[config.mk]
export PLATFORM = ihp-sg13g2
export DESIGN_NAME = mem_port_arbiter
export DESIGN_NICKNAME = d
export VERILOG_FILES = /design/src/rtl/mem_port_arbiter.sv
export SDC_FILE = /design/constraint.sdc
export NUM_CORES = 1
export LEC_CHECK = 0
export ABC_CLOCK_PERIOD_IN_PS = 2750
export BUFFER_PORTS_ARGS = -buffer_cell sg13g2_buf_1
export CAP_MARGIN = 30
export CELL_PAD_IN_SITES_DETAIL_PLACEMENT = 0
export CELL_PAD_IN_SITES_GLOBAL_PLACEMENT = 1
export CORE_MARGIN = 18
export CORE_UTILIZATION = 35
export CTS_BUF_LIST = sg13g2_buf_16
export DETAILED_ROUTE_END_ITERATION = 8
export PLACE_DENSITY = 0.95
export SLEW_MARGIN = 25
export SYNTH_ARGS = -nofsm -noshare
export SYNTH_HDL_FRONTEND = slang
export SYNTH_SLANG_ARGS = --single-unit
[constraint.sdc]
create_clock -name clk -period 2.75 [get_ports clk]
set_input_delay 0.275 -clock clk [delete_from_list [all_inputs] [get_ports clk]]
set_output_delay 0.275 -clock clk [all_outputs]
set_load 0.01 [all_outputs]
[src/rtl/mem_port_arbiter.sv]
// rtl/mem_port_arbiter.sv - two-port valid/ready arbiter for the single-port unified memory
module mem_port_arbiter #(
  parameter bit          FAIR           = 1'b1,
  parameter logic [31:0] RDATA_ON_WRITE = 32'h0
) (
  input  logic        clk,
  input  logic        reset,
  input  logic [1:0]  req_valid,
  output logic [1:0]  req_ready,
  input  logic [31:0] req_addr0,
  input  logic [31:0] req_addr1,
  input  logic [1:0]  req_wen,
  input  logic [31:0] req_wdata0,
  input  logic [31:0] req_wdata1,
  input  logic [2:0]  req_func3_0,
  input  logic [2:0]  req_func3_1,
  output logic [1:0]  rsp_valid,
  output logic [31:0] rsp_rdata,
  output logic [31:0] mem_addr,
  output logic        mem_wen,
  output logic [31:0] mem_wdata,
  output logic [2:0]  mem_func3,
  input  logic [31:0] mem_rd
);

  typedef enum logic [1:0] {
    IDLE  = 2'd0,
    ISSUE = 2'd1,
    RESP  = 2'd2
  } state_t;

  state_t      state_q, state_d;
  logic        last_grant_q, last_grant_d;
  logic [31:0] hold_addr_q, hold_addr_d;
  logic [31:0] hold_wdata_q, hold_wdata_d;
  logic [2:0]  hold_func3_q, hold_func3_d;
  logic        hold_wen_q, hold_wen_d;
  logic        hold_owner_q, hold_owner_d;
  logic [1:0]  grant;
  logic        accept;

  // Grant is only offered to a valid port, so any grant bit is an accept.
  always_comb begin
    grant = 2'b00;
    if (!reset && state_q != ISSUE) begin
      case (req_valid)
        2'b01:   grant = 2'b01;
        2'b10:   grant = 2'b10;
        2'b11:   grant = (FAIR && !last_grant_q) ? 2'b10 : 2'b01;
        default: grant = 2'b00;
      endcase
    end
  end

  assign req_ready = grant;
  assign accept    = |grant;

  always_comb begin
    state_d      = state_q;
    last_grant_d = last_grant_q;
    hold_addr_d  = hold_addr_q;
    hold_wdata_d = hold_wdata_q;
    hold_func3_d = hold_func3_q;
    hold_wen_d   = hold_wen_q;
    hold_owner_d = hold_owner_q;

    case (state_q)
      IDLE:    state_d = accept ? ISSUE : IDLE;
      ISSUE:   state_d = RESP;
      RESP:    state_d = accept ? ISSUE : IDLE;
      default: state_d = IDLE;
    endcase

    if (accept) begin
      last_grant_d = grant[1];
      hold_owner_d = grant[1];
      hold_addr_d  = grant[1] ? req_addr1   : req_addr0;
      hold_wdata_d = grant[1] ? req_wdata1  : req_wdata0;
      hold_func3_d = grant[1] ? req_func3_1 : req_func3_0;
      hold_wen_d   = grant[1] ? req_wen[1]  : req_wen[0];
    end
  end

  always_ff @(posedge clk) begin
    if (reset) begin
      state_q      <= IDLE;
      last_grant_q <= 1'b1;
      hold_addr_q  <= 32'h0;
      hold_wdata_q <= 32'h0;
      hold_func3_q <= 3'b000;
      hold_wen_q   <= 1'b0;
      hold_owner_q <= 1'b0;
    end else begin
      state_q      <= state_d;
      last_grant_q <= last_grant_d;
      hold_addr_q  <= hold_addr_d;
      hold_wdata_q <= hold_wdata_d;
      hold_func3_q <= hold_func3_d;
      hold_wen_q   <= hold_wen_d;
      hold_owner_q <= hold_owner_d;
    end
  end

  // Holding registers only change on accept, so the address naturally holds outside ISSUE.
  assign mem_addr  = hold_addr_q;
  assign mem_wdata = hold_wdata_q;
  assign mem_wen   = (state_q == ISSUE) && hold_wen_q;
  assign mem_func3 = (state_q == ISSUE) ? hold_func3_q : 3'b010;

  assign rsp_valid = (state_q != RESP) ? 2'b00 : (hold_owner_q ? 2'b10 : 2'b01);
  assign rsp_rdata = (state_q != RESP) ? 32'h0 : (hold_wen_q ? RDATA_ON_WRITE : mem_rd);

endmodule

==> results of run 1 <==
[tightest hold or removal path: stages]
cell and delay (ps):
buf_1 50, nand2_1 30, a221oi_1 50
[stage by stage]
stage / std cells / util
5_1_grt: 837 / 0.5250
3_3_place_gp: 812 / 0.4837
3_5_place_dp: 812 / 0.4837
2_1_floorplan: 517 / -
4_1_cts: 837 / 0.5250
6_report: 837 / 0.5250
[Yosys cell counts, types with 2 or more instances]
cell | n | area share
a21oi_2 | 10 | 0.021
buf_1 | 22 | 0.023
a21oi_1 | 58 | 0.075
nor2_1 | 9 | 0.0093
buf_16 | 2 | 0.013
nand2_1 | 71 | 0.073
nor2b_1 | 2 | 0.0026
dfrbpq_1 | 72 | 0.50
a221oi_1 | 69 | 0.14
buf_2 | 15 | 0.019
inv_1 | 72 | 0.056
and2_1 | 33 | 0.043
[where the power goes]
group,switching [W],internal (W)
registers,0.0000261,0.00153
clock network,0.000358,0.000899
logic,0.000197,0.000136
[state kept, by name, summed over array words and instances (netlist names)]
signal / count
hold_owner_q: 1
last_grant_q: 1
mem_addr: 32
hold_func3_q: 3
mem_wdata: 32
state_q: 2
hold_wen_q: 1
[path summary, 6_finish.rpt]
| path | startpoint | end | slack (ps) | cells after the start |
|---|---|---|---|---|
| worst min-delay path | req_wdata0[2] | mem_wdata[2]$_SDFFE_PP0P_ | 240 | 3 |
| worst max register to register | state_q[1]$_SDFF_PP0_ | mem_wdata[25]$_SDFFE_PP0P_ | 1140 | 8 |
| worst min register to register | mem_addr[27]$_SDFFE_PP0P_ | mem_addr[27]$_SDFFE_PP0P_ | 300 | 2 |
| worst max-delay path | state_q[1]$_SDFF_PP0_ | req_ready[1] | 1040 | 6 |
[cells by family (layout without fill, tap and decap cells)]
kind of cell	after synthesis	in the layout
AOI/OAI and AO/OA	138	138
DFF	72	72
buffers and inverters	114	434
other	1	72
and+or+nand+nor	121	121
[cell type report]
class	instances	area, um^2	area share
Timing Repair Buffer	336	2439	0.2353
Sequential cell	72	3527	0.3404
Clock buffer	17	771.1	0.07442
Clock inverter	8	43.55	0.004202
Tie cell	72	522.5	0.05043
Multi-Input combinational cell	259	2649	0.2556
Inverter	73	410.1	0.03957
[layout by cell type, fill, tap and decap left out]
cell,n
nor3_1,1
or3_1,1
nor2_1,9
nand2b_1,1
nor4_1,1
tiehi,72
buf_16,17
inv_1,80
dfrbpq_1,72
buf_1,336
nand2_1,71
and2_1,33
nand2b_2,1
a21oi_2,10
nor2b_1,2
a221oi_1,69
inv_8,1
a21oi_1,58
nand4_1,1
a22oi_1,1
[layer usage]
metal   wire, um  vias to the layer above
Metal1         -                     2293
Metal2     11520                     1916
Metal3      8434                       44
Metal4       233                        3
Metal5        12                        -
==> results.cfg, run 1 <==
[run_status]
status = finished, violations left
failed_checks = max-fanout violations

[detailed_routing]
detail_route.wirelength_um = 20200
first_pass_iters = 4
vias = 4256
ant_nets = 0
drt_iter0_drc = 178
routedWlPerCell_um = 24.14
via_per_inst = 5.085
drc = 0

[synth]
synth_comb_area_leader = compound AO/OA/AOI/OAI gates
synth_cells = 446
synth-warning-count = 1
synth_area_per_cell_um2 = 15.74
synthFlopType = dfrbpq_1
syn_area_mm2 = 0.007018
synthSimpleGateAreaFrac = 0.1375
ys_ff_latch = 72
synth.area.mux_share = 0
synthXorXnorAreaFrac = 0
yosysUniqueCellTypes = 23
synth-compound-area-share = 0.2399
ys_seq_area_frac = 0.5026

[place]
place_ws_ps = 1035
globalplace.congestion = 0.5608
place_area_mm2 = 0.009547
portBuffers = 275
dp_hpwl_um = 17570

[worst_setup_path]
arrival_ps = 1440
worst-path-buf-inv = 4
critical_path_class = reg -> out
path_delay_family = buffers and inverters
critPathSlowestCell = nand4_1
path_cells = nand2b_2 -> nand4_1 -> inv_8 -> buf_1 -> buf_1 -> buf_1
start_kind = flop
required_ps = 2480
crit_path_end_kind = output port
path_common_cell = buf_1
critPathMaxStageDelay_ps = 340
crit_path_max_fanout = 8

[timing]
finalCritPeriodShare = 0.6230
finalCriticalPeriod_ps = 1713
drv_fanout = 1
setup_tns_ps = 0
max_slew.worst_pin.slew_ps = 349.5
hold_viol = 0
drv_slew = 0
setup_viol = 0
fin_skew_ps = 7.412
maxSlewHeadroom = 0.8606
rsz0062_at_grt = false
whs_ps = 240.2
fin_ws_ps = 1037
max_freq_mhz = 583.7

[power_and_ir_drop]
p_leak_nw = 634.6
ir_drop_mv = 7.812
fin_total_pwr_w = 0.003142
power_density_mw_per_mm2 = 303.3

[worst_hold_path]
hold_path.class = in -> reg

[global_routing]
grt_pass1_vias = 4496
grt_max_degree = 17
metal2_usage = 0.2168
gr-usage-metal4 = 0.0008642
globalRouteOverflowTotal = 0
grt_pass1_wl_um = 30120
use_metal3 = 0.1292
top_usage_layer = Metal2
antenna_found_initial = 0
grt_use_total = 0.08421

[clock_tree]
h-tree-depth = 4
cts.sinks = 72
clk_latency_ps = 210
cts_hold_buf = 0
cts_tree = done
clk_path_buf_depth = 2
cts_root_buf = buf_16
clkSlewWorstSetupHoldPaths_ps = 20
cts_buffers = 17
ctsResizeCount = 0
postCtsSetupRepairBufs = 0

[die]
rows = 37
die_height_um = 177.6
start_util = 0.3556
die_w_um = 177.6
core-area_mm2 = 0.01974
die-area_mm2 = 0.03154
io-pin-count = 276
tap_cells = 0

[cells_and_area]
layout-drive-gt1-share = 0.03465
diodes = 0
fillers = 1186
fin_nets = 1003
final_area_mm2 = 0.01036
area_growth_pct = 47.65

[job]
cap_violations = 0
(Power assumes the default switching activity.)
==> run 2, diff against run 1 <==
--- a/config.mk
+++ b/config.mk
@@ -5,16 +5,16 @@
 export SDC_FILE = /design/constraint.sdc
 export NUM_CORES = 1
 export LEC_CHECK = 0
-export ABC_CLOCK_PERIOD_IN_PS = 2750
+export ABC_CLOCK_PERIOD_IN_PS = 1700
 export BUFFER_PORTS_ARGS = -buffer_cell sg13g2_buf_1
 export CAP_MARGIN = 30
 export CELL_PAD_IN_SITES_DETAIL_PLACEMENT = 0
 export CELL_PAD_IN_SITES_GLOBAL_PLACEMENT = 1
 export CORE_MARGIN = 18
-export CORE_UTILIZATION = 35
+export CORE_UTILIZATION = 33
 export CTS_BUF_LIST = sg13g2_buf_16
 export DETAILED_ROUTE_END_ITERATION = 8
-export PLACE_DENSITY = 0.95
+export PLACE_DENSITY = 0.92
 export SLEW_MARGIN = 25
 export SYNTH_ARGS = -nofsm -noshare
 export SYNTH_HDL_FRONTEND = slang
==> constraint.sdc (replaced) <==
create_clock -name clk -period 1.7 [get_ports clk]
set_input_delay 0.17 -clock clk [delete_from_list [all_inputs] [get_ports clk]]
set_output_delay 0.17 -clock clk [all_outputs]
set_load 0.01 [all_outputs]
==> results.cfg, run 2 (synthesized netlist as in run 1, its figures left out) <==
[run_status]
status = finished, violations left
failed_checks = max-fanout violations

[global_routing]
use_metal3 = 0.1322
gr-usage-metal4 = 0.0008174
metal2_usage = 0.2174
top_usage_layer = Metal2
grt_pass1_wl_um = 31590
globalRouteOverflowTotal = 0
grt_use_total = 0.08510
grt_pass1_vias = 4609
grt_max_degree = 17
antenna_found_initial = 0

[timing]
fin_skew_ps = 4.812
max_slew.worst_pin.slew_ps = 341.5
max_freq_mhz = 657.6
rsz0062_at_grt = false
hold_viol = 0
fin_ws_ps = 179.3
drv_slew = 0
finalCritPeriodShare = 0.8946
drv_fanout = 1
finalCriticalPeriod_ps = 1521
setup_tns_ps = 0
setup_viol = 0
maxSlewHeadroom = 0.8638

[detailed_routing]
drt_iter0_drc = 229
routedWlPerCell_um = 24.89
vias = 4329
ant_nets = 0
first_pass_iters = 4
detail_route.wirelength_um = 21180
via_per_inst = 5.087
drc = 0

[clock_tree]
cts_buffers = 17
clk_path_buf_depth = 2
h-tree-depth = 4
cts_root_buf = buf_16
cts_hold_buf = 0
clk_latency_ps = 210
ctsResizeCount = 0
postCtsSetupRepairBufs = 0
cts_tree = done
clkSlewWorstSetupHoldPaths_ps = 20
cts.sinks = 72

[cells_and_area]
final_common_cell = buf_1
fin_nets = 1017
layout-drive-gt1-share = 0.04583
fillers = 1282
final_cell_mix = buf_1, inv_1, dfrbpq_1, tiehi, nand2_1
area_growth_pct = 49.56
diodes = 0

[place]
globalplace.congestion = 0.5808
portBuffers = 275
dp_hpwl_um = 17940
place_ws_ps = 237.5

[worst_hold_path]
hold_path.class = in -> reg

[worst_setup_path]
crit_path_end_kind = output port
crit_path_max_fanout = 8
required_ps = 1530
critical_path_class = reg -> out
start_kind = flop
arrival_ps = 1350

[die]
die_w_um = 181.8
start_util = 0.3359
die_height_um = 181.8
io-pin-count = 276
die-area_mm2 = 0.03306
core-area_mm2 = 0.02089
tap_cells = 0
rows = 38

[power_and_ir_drop]
fin_total_pwr_w = 0.005136
p_leak_nw = 694.3
power_density_mw_per_mm2 = 489.3
ir_drop_mv = 8.288

[job]
cap_violations = 0
-- run 2: final cells by class --
class | instances | area, um^2 | share of cell area
Timing Repair Buffer | 350 | 2573 | 0.2451
Multi-Input combinational cell | 259 | 2649 | 0.2524
Tie cell | 72 | 522.5 | 0.04978
Clock buffer | 17 | 771.1 | 0.07347
Sequential cell | 72 | 3527 | 0.3360
Inverter | 73 | 410.1 | 0.03907
Clock inverter | 8 | 43.55 | 0.004149
-- run 2: final timing paths --
check	from	endpoint	slack (ps)	depth (start not counted)
worst min-delay path	req_addr0[25]	mem_addr[25]$_SDFFE_PP0P_	130	3
worst max-delay path	state_q[0]$_SDFF_PP0_	rsp_rdata[20]	180	6
worst min register to register	mem_addr[19]$_SDFFE_PP0P_	mem_addr[19]$_SDFFE_PP0P_	300	2
worst max register to register	state_q[1]$_SDFF_PP0_	mem_wdata[24]$_SDFFE_PP0P_	250	7
-- run 2: critical path: stages (launching register included) --
cell      delay [ps]
dfrbpq_1         200
nand2b_1         130
nor2_1           270
buf_2            170
buf_1            150
and2_1           120
buf_1            100
-- run 2: per-stage QoR --
step | instance area (um^2) | utilization | hold WS (ps) | instances
after global placement | 9682 | 0.4634 | 289.0 | 826
final | 10500 | 0.5024 | 132.5 | 851
after global routing | 10500 | 0.5024 | 113.7 | 851
after detailed placement | 9682 | 0.4634 | 290.1 | 826
after CTS | 10500 | 0.5024 | 107.1 | 851
after floorplan | 7533 | - | 269.5 | 517
-- run 2: per-layer routing --
| layer | wire (um) | vias up |
|---|---|---|
| Metal5 | 0 | - |
| Metal4 | 388 | 0 |
| Metal3 | 9237 | 65 |
| Metal2 | 11550 | 1935 |
| Metal1 | - | 2329 |
-- run 2: report_power, final --
| group | switching (W) | internal [W] |
|---|---|---|
| Clock | 0.000616 | 0.00146 |
| Combinational | 0.000326 | 0.000232 |
| Sequential | 0.0000402 | 0.00247 |
| Total | 0.000982 | 0.00415 |
==> run 3, diff against run 2 <==
--- a/config.mk
+++ b/config.mk
@@ -14,7 +14,7 @@
 export CORE_UTILIZATION = 33
 export CTS_BUF_LIST = sg13g2_buf_16
 export DETAILED_ROUTE_END_ITERATION = 8
-export PLACE_DENSITY = 0.92
+export PLACE_DENSITY = 0.88
 export SLEW_MARGIN = 25
 export SYNTH_ARGS = -nofsm -noshare
 export SYNTH_HDL_FRONTEND = slang
==> results.cfg, run 3 (synthesized netlist as in run 1, its figures left out) <==
[global_routing]
grt_use_total = 0.08243
grt_max_degree = 17
grt_pass1_wl_um = 30980
antenna_found_initial = 0
grt_pass1_vias = 4626
globalRouteOverflowTotal = 0

[cells_and_area]
layout-drive-gt1-share = 0.04147
final_cell_mix = buf_1, inv_1, dfrbpq_1, tiehi, nand2_1
fin_nets = 1010
fillers = 1255
diodes = 0
fin_cells = 844
area_growth_pct = 48.81
final_common_cell = buf_1

[timing]
setup_tns_ps = 0
max_slew.worst_pin.slew_ps = 336.8
drv_fanout = 1
rsz0062_at_grt = false
finalCritPeriodShare = 0.8410
setup_viol = 0
fin_skew_ps = 3.245
max_freq_mhz = 699.5
drv_slew = 0
hold_viol = 0
finalCriticalPeriod_ps = 1430
maxSlewHeadroom = 0.8657

[die]
start_util = 0.3359
rows = 38
die_height_um = 181.8
io-pin-count = 276
die_w_um = 181.8
die-area_mm2 = 0.03306
core-area_mm2 = 0.02089
tap_cells = 0

[detailed_routing]
ant_nets = 0
wl_metal4_um = 454
first_pass_iters = 4
dr_wl_metal3_um = 8941
via_per_inst = 5.058
drt_iter0_drc = 173
routedWlPerCell_um = 24.32
detail_route.wirelength_um = 20520
drc = 0
vias = 4269
wl_metal2_um = 11130

[run_status]
failed_checks = max-fanout violations
status = finished, violations left

[worst_setup_path]
critical_path_class = reg -> reg
start_kind = flop
crit_path_max_fanout = 8
crit_path_end_kind = flop
arrival_ps = 1500
ff2ff_path_depth = 7
required_ps = 1770

[clock_tree]
clkSlewWorstSetupHoldPaths_ps = 20
postCtsSetupRepairBufs = 0
clk_path_buf_depth = 2
cts_root_buf = buf_16
cts_hold_buf = 0
clk_latency_ps = 210
cts_tree = done
h-tree-depth = 4
cts.sinks = 72
ctsResizeCount = 0
cts_buffers = 17

[power_and_ir_drop]
p_leak_nw = 704.6
power_density_mw_per_mm2 = 488.7
ir_drop_mv = 6.846

[place]
dp_hpwl_um = 17350
portBuffers = 275
placed_cells = 819
globalplace.congestion = 0.5582

[worst_hold_path]
hold_path.class = in -> reg
hold_depth = 3

[job]
cap_violations = 0
-- run 3: changes by cell type in the layout (fill, tap and decap cells not counted) --
cell / previous run / this run
buf_4: 0 / 1
buf_1: 340 / 337
buf_2: 9 / 4
-- run 3: layout make-up --
type / instances / area (um^2) / share of cell area
inverters: 73 / 410.1 / 0.03926
flip-flops and latches: 72 / 3527 / 0.3377
repair buffers: 343 / 2520 / 0.2413
clock inverters: 8 / 43.55 / 0.004170
clock buffers: 17 / 771.1 / 0.07384
multi-input cells: 259 / 2649 / 0.2536
tie cells: 72 / 522.5 / 0.05003
-- run 3: metal layers --
| layer | global-route usage | part of all wire | vias up |
|---|---|---|---|
| Metal3 | 0.1316 | 0.44 | 77 |
| Metal1 | - | - | 2304 |
| Metal2 | 0.2068 | 0.54 | 1888 |
| Metal4 | 0 | 0.022 | 0 |
| Metal5 | 0 | 0 | - |
-- run 3: path summary, 6_finish.rpt --
path	start	end	slack [ps]
max	state_q[1]$_SDFF_PP0_	mem_addr[5]$_SDFFE_PP0P_	270
min	req_wdata0[2]	mem_wdata[2]$_SDFFE_PP0P_	130
max reg2reg	state_q[1]$_SDFF_PP0_	mem_addr[5]$_SDFFE_PP0P_	270
min reg2reg	state_q[0]$_SDFF_PP0_	state_q[0]$_SDFF_PP0_	300
-- run 3: worst max-delay path, stage by stage (launching register included) --
cell      delay (ps)
dfrbpq_1         190
nand2b_2         100
nand4_1          310
buf_2            220
buf_1            150
buf_1            170
nand2_1           80
a221oi_1          80
-- run 3: power breakdown --
part	switching [W]	internal, W
Combinational	0.000321	0.000227
Clock	0.000591	0.00145
Sequential	0.0000414	0.00247
Total	0.000954	0.00415
-- run 3: through the flow --
step                      hold WS (ps)  utilization  worst slack, ps  cell area, um^2  power [W]
after CTS                        111.2       0.4999            230.2            10440   0.005153
after global routing             122.6       0.4999            83.50            10440   0.005294
after detailed placement         294.3       0.4609            209.1             9629   0.003076
final                            131.9       0.4999            270.4            10440   0.005103
after floorplan                  269.5            -            691.9             7533   0.002816
after global placement           287.8       0.4609            263.6             9629   0.003069
